$ cat config.mk
export PLATFORM = asap7
export DESIGN_NAME = serial_adder_ctrl_flat
export DESIGN_NICKNAME = d
export VERILOG_FILES = /design/src/rtl/serial_adder_ctrl_if.sv /design/src/rtl/serial_adder_ctrl.sv /design/src/flat_wrapper.sv
export SDC_FILE = /design/constraint.sdc
export NUM_CORES = 1
export LEC_CHECK = 0
export BUFFER_PORTS_ARGS = -buffer_cell BUFx2_ASAP7_75t_R
export CORE_AREA = 1 1 12.7 12.9
export CORNER = WC
export DETAILED_ROUTE_END_ITERATION = 6
export DIE_AREA = 0 0 13.7 13.9
export HOLD_SLACK_MARGIN = 8.0
export PLACE_DENSITY_LB_ADDON = 0.15
export RECOVER_POWER = 50
export SLEW_MARGIN = 20
export SYNTH_ARGS = -nofsm -noshare
export SYNTH_HDL_FRONTEND = slang
export SYNTH_SLANG_ARGS = --single-unit
$ cat constraint.sdc
# times in ps, capacitances in fF
create_clock -name clk -period 380 [get_ports clk]
set_input_delay 76 -clock clk [delete_from_list [all_inputs] [get_ports clk]]
set_output_delay 76 -clock clk [all_outputs]
set_load 10 [all_outputs]
$ cat src/rtl/serial_adder_ctrl_if.sv
// rtl/serial_adder_ctrl_if.sv - operand/result handshake bundle for serial_adder_ctrl; ovf present with SERIAL_ADDER_OVF_EN
interface serial_adder_ctrl_if #(
    parameter int WIDTH = 8
);
    logic             start;
    logic [WIDTH-1:0] a_in;
    logic [WIDTH-1:0] b_in;
    logic             cin;
    logic             busy;
    logic             done;
    logic [WIDTH-1:0] sum;
    logic             cout;
`ifdef SERIAL_ADDER_OVF_EN
    logic             ovf;

    modport master (output start, a_in, b_in, cin, input busy, done, sum, cout, ovf);
    modport slave  (input start, a_in, b_in, cin, output busy, done, sum, cout, ovf);
`else
    modport master (output start, a_in, b_in, cin, input busy, done, sum, cout);
    modport slave  (input start, a_in, b_in, cin, output busy, done, sum, cout);
`endif
endinterface

$ cat src/rtl/serial_adder_ctrl.sv
// rtl/serial_adder_ctrl.sv - bit-serial WIDTH-bit adder, LSB first; SERIAL_ADDER_OVF_EN adds signed overflow output
module serial_adder_ctrl #(
    parameter int WIDTH = 8
) (
    input logic                clk,
    input logic                rst,
    serial_adder_ctrl_if.slave bus
);
    localparam int CNT_W = $clog2(WIDTH);

    typedef enum logic [1:0] {
        S_IDLE = 2'd0,
        S_RUN  = 2'd1,
        S_DONE = 2'd2
    } state_t;

    state_t             state_q, state_d;
    logic [WIDTH-1:0]   a_sr_q, a_sr_d;
    logic [WIDTH-1:0]   b_sr_q, b_sr_d;
    logic [WIDTH-1:0]   sum_sr_q, sum_sr_d;
    logic [WIDTH-1:0]   sum_q, sum_d;
    logic [CNT_W-1:0]   cnt_q, cnt_d;
    logic               carry_q, carry_d;
    logic               cout_q, cout_d;
    logic               busy_q, busy_d;
    logic               done_q, done_d;
`ifdef SERIAL_ADDER_OVF_EN
    logic               ovf_q, ovf_d;
`endif

    logic bit_s;
    logic bit_c;
    logic last_bit;

    // one full-adder slice on the current LSB pair and the held carry
    assign bit_s    = a_sr_q[0] ^ b_sr_q[0] ^ carry_q;
    assign bit_c    = (a_sr_q[0] & b_sr_q[0]) | (carry_q & (a_sr_q[0] ^ b_sr_q[0]));
    assign last_bit = (cnt_q == CNT_W'(WIDTH - 1));

    // next-state: load on start, one bit per RUN cycle, single DONE cycle
    always_comb begin
        state_d  = state_q;
        a_sr_d   = a_sr_q;
        b_sr_d   = b_sr_q;
        sum_sr_d = sum_sr_q;
        sum_d    = sum_q;
        cnt_d    = cnt_q;
        carry_d  = carry_q;
        cout_d   = cout_q;
`ifdef SERIAL_ADDER_OVF_EN
        ovf_d    = ovf_q;
`endif
        case (state_q)
            S_IDLE: begin
                if (bus.start) begin
                    a_sr_d   = bus.a_in;
                    b_sr_d   = bus.b_in;
                    carry_d  = bus.cin;
                    cnt_d    = '0;
                    sum_sr_d = '0;
                    state_d  = S_RUN;
                end
            end
            S_RUN: begin
                sum_sr_d = {bit_s, sum_sr_q[WIDTH-1:1]};
                a_sr_d   = {1'b0, a_sr_q[WIDTH-1:1]};
                b_sr_d   = {1'b0, b_sr_q[WIDTH-1:1]};
                carry_d  = bit_c;
                if (last_bit) begin
                    // counter parks at WIDTH-1; results publish only here
                    sum_d   = sum_sr_d;
                    cout_d  = bit_c;
`ifdef SERIAL_ADDER_OVF_EN
                    ovf_d   = carry_q ^ bit_c;
`endif
                    state_d = S_DONE;
                end else begin
                    cnt_d = cnt_q + CNT_W'(1);
                end
            end
            S_DONE: begin
                state_d = S_IDLE;
            end
            default: begin
                state_d = S_IDLE;
            end
        endcase
        busy_d = (state_d != S_IDLE);
        done_d = (state_d == S_DONE);
    end

    // state and datapath registers with synchronous reset
    always_ff @(posedge clk) begin
        if (rst) begin
            state_q  <= S_IDLE;
            a_sr_q   <= '0;
            b_sr_q   <= '0;
            sum_sr_q <= '0;
            sum_q    <= '0;
            cnt_q    <= '0;
            carry_q  <= 1'b0;
            cout_q   <= 1'b0;
            busy_q   <= 1'b0;
            done_q   <= 1'b0;
`ifdef SERIAL_ADDER_OVF_EN
            ovf_q    <= 1'b0;
`endif
        end else begin
            state_q  <= state_d;
            a_sr_q   <= a_sr_d;
            b_sr_q   <= b_sr_d;
            sum_sr_q <= sum_sr_d;
            sum_q    <= sum_d;
            cnt_q    <= cnt_d;
            carry_q  <= carry_d;
            cout_q   <= cout_d;
            busy_q   <= busy_d;
            done_q   <= done_d;
`ifdef SERIAL_ADDER_OVF_EN
            ovf_q    <= ovf_d;
`endif
        end
    end

    assign bus.busy = busy_q;
    assign bus.done = done_q;
    assign bus.sum  = sum_q;
    assign bus.cout = cout_q;
`ifdef SERIAL_ADDER_OVF_EN
    assign bus.ovf  = ovf_q;
`endif

endmodule

$ cat src/flat_wrapper.sv
// flat-port wrapper written by rule: the top's interface ports become plain ports
module serial_adder_ctrl_flat 
#(
    parameter int WIDTH = 8
)
  (clk, rst, bus_start, bus_a_in, bus_b_in, bus_cin, bus_busy, bus_done, bus_sum, bus_cout);
  serial_adder_ctrl_if #(.WIDTH(WIDTH)) bus_i ();
  input logic clk;
  input logic rst;
  input wire logic [$bits(bus_i.start)-1:0] bus_start;
  input wire logic [$bits(bus_i.a_in)-1:0] bus_a_in;
  input wire logic [$bits(bus_i.b_in)-1:0] bus_b_in;
  input wire logic [$bits(bus_i.cin)-1:0] bus_cin;
  output wire logic [$bits(bus_i.busy)-1:0] bus_busy;
  output wire logic [$bits(bus_i.done)-1:0] bus_done;
  output wire logic [$bits(bus_i.sum)-1:0] bus_sum;
  output wire logic [$bits(bus_i.cout)-1:0] bus_cout;
  assign bus_i.start = bus_start;
  assign bus_i.a_in = bus_a_in;
  assign bus_i.b_in = bus_b_in;
  assign bus_i.cin = bus_cin;
  assign bus_busy = bus_i.busy;
  assign bus_done = bus_i.done;
  assign bus_sum = bus_i.sum;
  assign bus_cout = bus_i.cout;
  serial_adder_ctrl #(.WIDTH(WIDTH)) u_core (.clk(clk), .rst(rst), .bus(bus_i));
endmodule
==> reports/results.tsv, run 1 <==
stage	metric	value	unit
clock_tree	tritoncts.num_buffers	5	
synth	avgSynthCellArea	0.127	sq um
critical_path	max_stage_delay	120	ps
pwr	p_per_area	5140	nW/um^2
place	post-place-ws	41.2	ps
synth	synth-seq-cells	39	
run_status	status	complete, no violations	
cells_and_area	antennaDiodeCount	0	
clock_tree	clk_latency	82	ps
grt	grt_usage	4.59	%
synth	synth_fp_nets	285	
pwr	finalPower	0.198	mW
timing	slew-limit-headroom	55.5	%
pwr	p_leak	460	nW
clock_tree	clk_path_buf_depth	2	
timing	slew_viol_final	0	
hold_path	holdCritPathClass	in2reg	
job	max_cap_viol_count	0	
synth	synthCells	264	
detailed_routing	dr.pass1.iters	2	
detailed_routing	viasPerCell	5.93	
timing	hold_viol	0	
critical_path	crit_slowest_cell	DFFHQNx3	
critical_path	crit_fanout	10	
timing	worstMarginPinSlew	142	ps
clock_tree	cts.sinks	39	
clock_tree	cts_root_buf	BUFx4	
cells_and_area	multi_input_area	17.9	sq um
synth	synth_warnings	1	
detailed_routing	routedWlPerCell	1.75	um
detailed_routing	routed_wl	664	um
timing	setup_slack	18.9	ps
place	gp_congestion	0.495	
grt	overflow	0	
cells_and_area	area_growth	14.7	%
cells_and_area	final-seq-area	11.4	sq um
grt	grt_pass1_wl	1110	um
floorplan	chipWidth	13.7	um
critical_path	setup.worst_path.class	reg2out	
place	dp.cells	370	
synth	yosysSeqAreaShare	33.9	%
critical_path	cp.required	304	ps
detailed_routing	wl_m3	308	um
clock_tree	cts_tree	done	
cells_and_area	drive_gt1_share	38.6	%
critical_path	crit_chain	INVx4 -> BUFx3	
clock_tree	h-tree-depth	2	
cells_and_area	fin_nets	313	
detailed_routing	dr_total_vias	2246	
critical_path	cpLargestDelayFamily	flip-flops	
detailed_routing	wl_m4	24	um
timing	period_needed	361	ps
cells_and_area	instances_no_fill	379	
detailed_routing	drcViolationCount	0	
timing	fin_crit_sh	95.0	%
critical_path	path_buf_inv	2	
timing	setup-violations-final	0	
detailed_routing	ant_nets	0	
cells_and_area	final.fill_count	680	
floorplan	start_util	24.8	%
timing	fin_skew	6.43	ps
detailed_routing	wl_m2	306	um
floorplan	ios	31	
timing	setup_tns	0	ps
place	port_buffers	30	
floorplan	std_cell_rows	43	
place	dpl.hpwl	449	um
cells_and_area	finalCoreUtilization	28.4	%
floorplan	die-area	190	sq um
critical_path	end_kind	primary output	
synth	netlist_area	33.5	sq um
synth	synth.distinct_cells	24	
detailed_routing	first_iter_violations	41	
timing	rsz0062_at_grt	false	
pwr	vdd_drop_max	1.47	mV
floorplan	core-area	135	sq um
floorplan	die_h	13.9	um
critical_path	crit_path_start_kind	flop	
timing	clock.fmax	2770	MHz
clock_tree	path_clk_slew	37	ps
grt	grt_pass1_vias	2216	
grt	grt_max_degree	36	
critical_path	arrival	285	ps
placed cells by master (no fill, tap or decap), drive strengths merged, types with 2 or more instances in the layout:
cell type  instances
BUF               57
DFFHQN            39
AND3              39
INV               42
AND4              11
OA211             10
OR3                2
AOI211             9
OA21              24
AOI21              2
OR5                2
OA31              16
NOR2              33
timing repair:
action	CTS	global route
resized for setup	1	0
hold buffers	0	0
setup buffers	1	0
setup endpoints to repair	1	0
per-layer routing:
metal / vias to the layer above / global-route usage [%] / share of wire, %
M2: 1213 / 10.9 / 46
M6: 0 / 0 / 0
M3: 59 / 8.42 / 46
M5: 0 / 1.85 / 3.8
M7: - / 0 / 0
M4: 24 / 1.33 / 3.6
M1: 950 / - / -
final cells by class:
type,instances,share of cell area (%)
inverter,42,4.93
timing repair buffer,49,10.0
clock buffer,8,2.24
multi-input combinational,155,46.6
tap,86,6.52
sequential,39,29.7
cell usage after synthesis:
| library cell | count | share of area (%) |
|---|---|---|
| AND3x1 | 39 | 10 |
| NAND3x1 | 1 | 0.48 |
| OR5x1 | 2 | 0.70 |
| INVx1 | 40 | 5.2 |
| AO32x1 | 1 | 0.35 |
| AOI211x1 | 9 | 4.7 |
| BUFx6f | 2 | 0.87 |
| OR3x1 | 2 | 0.52 |
| FAx1 | 1 | 0.61 |
| BUFx2 | 17 | 3.7 |
| OA21x2 | 24 | 7.3 |
| AOI21x1 | 2 | 0.70 |
| AND4x1 | 11 | 3.3 |
| DFFHQNx1 | 39 | 34 |
| OA221x2 | 1 | 0.70 |
| INVx2 | 1 | 0.17 |
| NAND2x1 | 1 | 0.26 |
| NOR3x1 | 1 | 0.48 |
| OA31x2 | 16 | 10 |
| BUFx3 | 9 | 2.3 |
| OA211x2 | 10 | 3.5 |
| AO31x2 | 1 | 0.70 |
| INVx4 | 1 | 0.26 |
| NOR2x1 | 33 | 8.6 |
worst register-to-register path, stage delays in order (launching register included):
cell and delay, ps:
DFFHQNx3 120, BUFx2 50, NAND3x1 75, OA211x2 64
OA21x2 31
state kept, by name (all words and copies together) (netlist names):
name and cells:
u_core.sum_sr_q 7, u_core.bus.sum 8, u_core.bus.busy 1, u_core.cnt_q 3, u_core.a_sr_q 8, u_core.state_q 2
u_core.b_sr_q 8, u_core.bus.cout 1, u_core.carry_q 1
cell families after synthesis:
logic type / after synthesis / share of synthesized area [%]
AND/OR/NAND/NOR: 90 / 24.6
buffers and inverters: 70 / 12.6
AO/OA/AOI/OAI: 64 / 28.3
flip-flops: 39 / 33.9
adder cells (fa/ha/maj): 1 / 0.609
stage by stage:
step,instance area [sq um],hold WS [ps]
after detailed placement,37.5,85.6
after CTS,38.5,51.2
after global routing,38.5,48.2
final,38.5,53.7
after global placement,37.5,85.9
after floorplan,33.5,69.0
final timing paths:
path,start,endpoint,slack (ps),cells past startpoint
max,u_core.state_q[1],bus_done,19,2
min,bus_b_in[7],u_core.b_sr_q[7],54,3
max reg2reg,u_core.state_q[1],u_core.sum_sr_q[2],20,4
min reg2reg,u_core.bus.sum[2],u_core.bus.sum[2],85,1
power by group:
part / leakage (nW) / internal (mW) / total [mW] / switching (mW)
clock network: 14.4 / 0.0312 / 0.0627 / 0.0315
logic: 342 / 0.0158 / 0.0314 / 0.0152
registers: 104 / 0.0999 / 0.104 / 0.00376
Note: power is estimated with default switching activity, not from simulation.
==> inputs of run 2 (changes only) <==
- CORE_AREA: 1 1 12.7 12.9 -> 1 1 8.6 8.8
- CTS_BUF_LIST: unset -> BUFx8_ASAP7_75t_R
- DIE_AREA: 0 0 13.7 13.9 -> 0 0 9.6 9.8
==> reports/results.tsv, run 2 (same netlist as run 1, synthesis figures left out) <==
stage	metric	value	unit
critical_path	rr_worst_depth	4	
clock_tree	postCtsSetupBuffers	0	
timing	setup_tns	0	ps
critical_path	crit_fanout	8	
floorplan	die_h	9.80	um
grt	grt_pass1_vias	2102	
critical_path	setup.worst_path.class	reg2out	
cells_and_area	final.fill_count	328	
detailed_routing	first_iter_violations	74	
grt	grt_usage	7.52	%
critical_path	startpoint	u_core.state_q[1]	
detailed_routing	drcViolationCount	0	
detailed_routing	wl_m4	42	um
cells_and_area	fin_nets	304	
critical_path	rrSetupSlack	19	ps
critical_path	crit_chain	INVx4 -> BUFx2	
floorplan	ios	31	
place	dp.cells	332	
floorplan	std_cell_rows	28	
place	post-place-ws	40.1	ps
timing	setup_slack	16.3	ps
detailed_routing	routedWlPerCell	1.59	um
timing	hold_slack	70.0	ps
critical_path	cp.required	304	ps
timing	fin_skew	3.40	ps
cells_and_area	mostFrequentLayoutCell	INVx1	
clock_tree	cts_tree	done	
clock_tree	cts.sinks	39	
detailed_routing	routed_wl	541	um
hold_path	holdCritPathClass	in2reg	
critical_path	r2r_start	u_core.state_q[1]	
critical_path	max_stage_delay	125	ps
cells_and_area	final-seq-area	11.4	sq um
detailed_routing	wl_m3	249	um
cells_and_area	finalCoreUtilization	65.3	%
detailed_routing	ant_nets	0	
pwr	finalPower	0.215	mW
critical_path	end_kind	primary output	
critical_path	crit_end	bus_done	
place	dpl.hpwl	352	um
job	max_cap_viol_count	0	
clock_tree	cts_root_buf	BUFx8	
cells_and_area	final_cell_area	37.3	sq um
pwr	vdd_drop_max	2.25	mV
clock_tree	tritoncts.num_buffers	5	
cells_and_area	multi_input_area	17.9	sq um
timing	slew-limit-headroom	49.8	%
grt	overflow	0	
floorplan	chipWidth	9.60	um
grt	grt_max_degree	46	
timing	period_needed	364	ps
cells_and_area	final_cell_mix	41 x INVx1, 39 x AND3x1, 38 x DFFHQNx1	
run_status	status	complete, no violations	
timing	slew_viol_final	0	
timing	clock.fmax	2750	MHz
pwr	p_per_area	5770	nW/um^2
detailed_routing	wl_m2	232	um
cells_and_area	instances_no_fill	340	
timing	setup-violations-final	0	
floorplan	die-area	94.1	sq um
critical_path	crit_path_start_kind	flop	
floorplan	start_util	58.7	%
critical_path	r2r_end	u_core.b_sr_q[4]	
detailed_routing	dr_total_vias	2243	
grt	grt_pass1_wl	918	um
detailed_routing	dr.pass1.iters	2	
clock_tree	h-tree-depth	2	
cells_and_area	drive_gt1_share	35.9	%
place	dpl-instance-area	36.1	sq um
clock_tree	clk_path_buf_depth	2	
timing	worstMarginPinSlew	160	ps
critical_path	arrival	288	ps
place	port_buffers	30	
clock_tree	path_clk_slew	23	ps
timing	fin_crit_sh	95.7	%
clock_tree	cts_resized	0	
clock_tree	cts-hold-fix-buffers	0	
place	gp_congestion	0.503	
clock_tree	clk_latency	67	ps
pwr	p_leak	454	nW
floorplan	core-area	57.2	sq um
cells_and_area	area_growth	11.3	%
cells_and_area	antennaDiodeCount	0	
detailed_routing	viasPerCell	6.60	
critical_path	crit_slowest_cell	DFFHQNx3	
timing	rsz0062_at_grt	false	
timing	hold_viol	0	
-- run 2: worst min path at each step --
stage	start	endpoint	slack, ps	depth (start not counted)
final	bus_a_in[7]	u_core.a_sr_q[7]	70	3
after detailed placement	u_core.bus.sum[3]	u_core.bus.sum[3]	86	1
after floorplan	rst	u_core.bus.cout	69	1
after CTS	bus_a_in[7]	u_core.a_sr_q[7]	69	3
after global placement	u_core.bus.sum[3]	u_core.bus.sum[3]	86	1
after global routing	bus_a_in[7]	u_core.a_sr_q[7]	70	3
-- run 2: cell type report --
cell class	count	area share [%]
clock buffers	7	3.28
inverters	42	5.08
clock inverters	1	0.117
multi-input cells	155	48.1
repair buffers	40	8.52
flip-flops and latches	39	30.5
well taps	56	4.38
-- run 2: power by group --
| part | internal, mW | switching, mW |
|---|---|---|
| Combinational | 0.0150 | 0.0142 |
| Sequential | 0.100 | 0.00417 |
| Clock | 0.0491 | 0.0318 |
-- run 2: critical path, delay by kind of cell, from the launching register on --
family,cells,cell delay [ps]
buffers and inverters,2,93
flip-flops,1,125
-- run 2: routing by layer --
layer | global-route usage, % | vias to the layer above | share of wire, %
M1 | - | 932 | -
M2 | 18.3 | 1177 | 43
M3 | 13.8 | 112 | 46
M4 | 2.46 | 22 | 7.8
M5 | 2.27 | 0 | 3.1
M6 | 0 | 0 | 0
M7 | 0 | - | 0
==> inputs of run 3 (changes only) <==
- clock period: 380 -> 448 ps (I/O delays scaled with it)
==> reports/results.tsv, run 3 (same netlist as run 1, synthesis figures left out) <==
stage	metric	value	unit
cells_and_area	instances_no_fill	339	
job	max_cap_viol_count	0	
cells_and_area	final.fill_count	317	
pwr	p_per_area	4650	nW/um^2
place	dp.cells	331	
clock_tree	cts_resized	0	
detailed_routing	dr.pass1.iters	2	
clock_tree	h-tree-depth	2	
critical_path	r2r_start	u_core.state_q[0]	
cells_and_area	final_cell_area	36.9	sq um
clock_tree	cts-hold-fix-buffers	0	
critical_path	rrSetupSlack	41	ps
detailed_routing	dr_total_vias	2236	
clock_tree	path_clk_slew	23	ps
critical_path	arrival	456	ps
cells_and_area	mostFrequentLayoutCell	INVx1	
detailed_routing	drcViolationCount	0	
cells_and_area	fin_nets	303	
timing	rsz0062_at_grt	false	
pwr	finalPower	0.172	mW
timing	fin_skew	3.05	ps
timing	hold_viol	0	
timing	fin_crit_sh	90.8	%
detailed_routing	routed_wl	527	um
grt	overflow	0	
detailed_routing	routedWlPerCell	1.55	um
critical_path	setup.worst_path.class	reg2reg	
floorplan	ios	31	
hold_path	hold_path_end	u_core.a_sr_q[7]	
critical_path	crit_slowest_cell	DFFHQNx1	
timing	period_needed	407	ps
cells_and_area	final-seq-area	11.4	sq um
floorplan	die_h	9.80	um
grt	grt_pass1_wl	890	um
critical_path	crit_chain	BUFx6f -> INVx2 -> BUFx2 -> AND3x1 -> OA31x2	
cells_and_area	final_cell_mix	42 x INVx1, 39 x AND3x1, 38 x DFFHQNx1	
pwr	vdd_drop_max	1.55	mV
critical_path	crit_path_start_kind	flop	
critical_path	r2r_end	u_core.b_sr_q[0]	
floorplan	die-area	94.1	sq um
hold_path	holdPathStages	3	
grt	grt_usage	7.20	%
place	dpl.hpwl	348	um
floorplan	start_util	58.7	%
grt	grt_max_degree	36	
timing	setup_tns	0	ps
cells_and_area	multi_input_area	17.9	sq um
place	dpl-instance-area	36.0	sq um
timing	slew_viol_final	0	
timing	setup-violations-final	0	
clock_tree	tritoncts.num_buffers	5	
timing	clock.fmax	2460	MHz
hold_path	hold_path_startpoint	bus_a_in[7]	
detailed_routing	first_iter_violations	65	
timing	slew-limit-headroom	49.7	%
critical_path	crit_fanout	28	
critical_path	cp.required	497	ps
clock_tree	postCtsSetupBuffers	0	
cells_and_area	area_growth	10.1	%
place	port_buffers	30	
clock_tree	cts_tree	done	
critical_path	rr_worst_depth	5	
floorplan	std_cell_rows	28	
place	gp_congestion	0.503	
run_status	status	complete, no violations	
clock_tree	cts.sinks	39	
cells_and_area	finalCoreUtilization	64.6	%
timing	worstMarginPinSlew	161	ps
cells_and_area	antennaDiodeCount	0	
floorplan	core-area	57.2	sq um
clock_tree	cts_root_buf	BUFx8	
detailed_routing	ant_nets	0	
critical_path	max_stage_delay	98	ps
pwr	p_leak	444	nW
cells_and_area	drive_gt1_share	35.3	%
detailed_routing	viasPerCell	6.60	
clock_tree	clk_path_buf_depth	2	
critical_path	end_kind	flop	
grt	grt_pass1_vias	2042	
floorplan	chipWidth	9.60	um
clock_tree	clk_latency	67	ps
hold_path	holdCritPathClass	in2reg	
run 3: cell count changes in the layout (fill, tap and decap cells not counted), sizes merged:
cell | before | now
BUF | 47 | 44
INV | 43 | 45
run 3: worst max path at each step:
stage | startpoint | endpoint | cells after the start
detailed placement | u_core.state_q[1] | u_core.carry_q | 4
CTS | u_core.state_q[1] | bus_done | 2
global placement | u_core.state_q[1] | u_core.b_sr_q[1] | 4
finish | u_core.state_q[0] | u_core.b_sr_q[0] | 5
floorplan | u_core.state_q[1] | u_core.a_sr_q[7] | 5
global route | u_core.state_q[0] | u_core.b_sr_q[1] | 5
run 3: layout make-up:
type | count | share of cell area [%]
Multi-Input combinational cell | 155 | 48.6
Sequential cell | 39 | 30.9
Timing Repair Buffer | 39 | 8.18
Inverter | 42 | 5.13
Tap cell | 56 | 4.42
Clock buffer | 5 | 2.37
Clock inverter | 3 | 0.395
run 3: layer usage:
metal | wire length (um) | track usage [%] | up-vias
M7 | 0 | 0 | -
M5 | 15 | 2.14 | 0
M2 | 233 | 17.6 | 1196
M4 | 34 | 2.33 | 21
M1 | - | - | 930
M3 | 245 | 13.2 | 89
M6 | 0 | 0 | 0
run 3: report_power, final:
group | switching, mW | internal [mW] | total (mW)
registers | 0.00324 | 0.0852 | 0.0885
logic | 0.0123 | 0.0126 | 0.0252
clock network | 0.0270 | 0.0308 | 0.0578
run 3: critical path: cells and delay by family (launching register included):
kind / cells / cell delay [ps]
compound gates: 1 / 40
buf+inv: 3 / 179
flops: 1 / 98
simple gates: 1 / 65
run 3: stage by stage:
step	hold WS, ps	worst slack (ps)
after floorplan	81.8	135
after global placement	85.5	98.3
after detailed placement	85.8	95.6
after CTS	82.5	58.3
after global routing	83.0	29.5
final	83.5	41.3
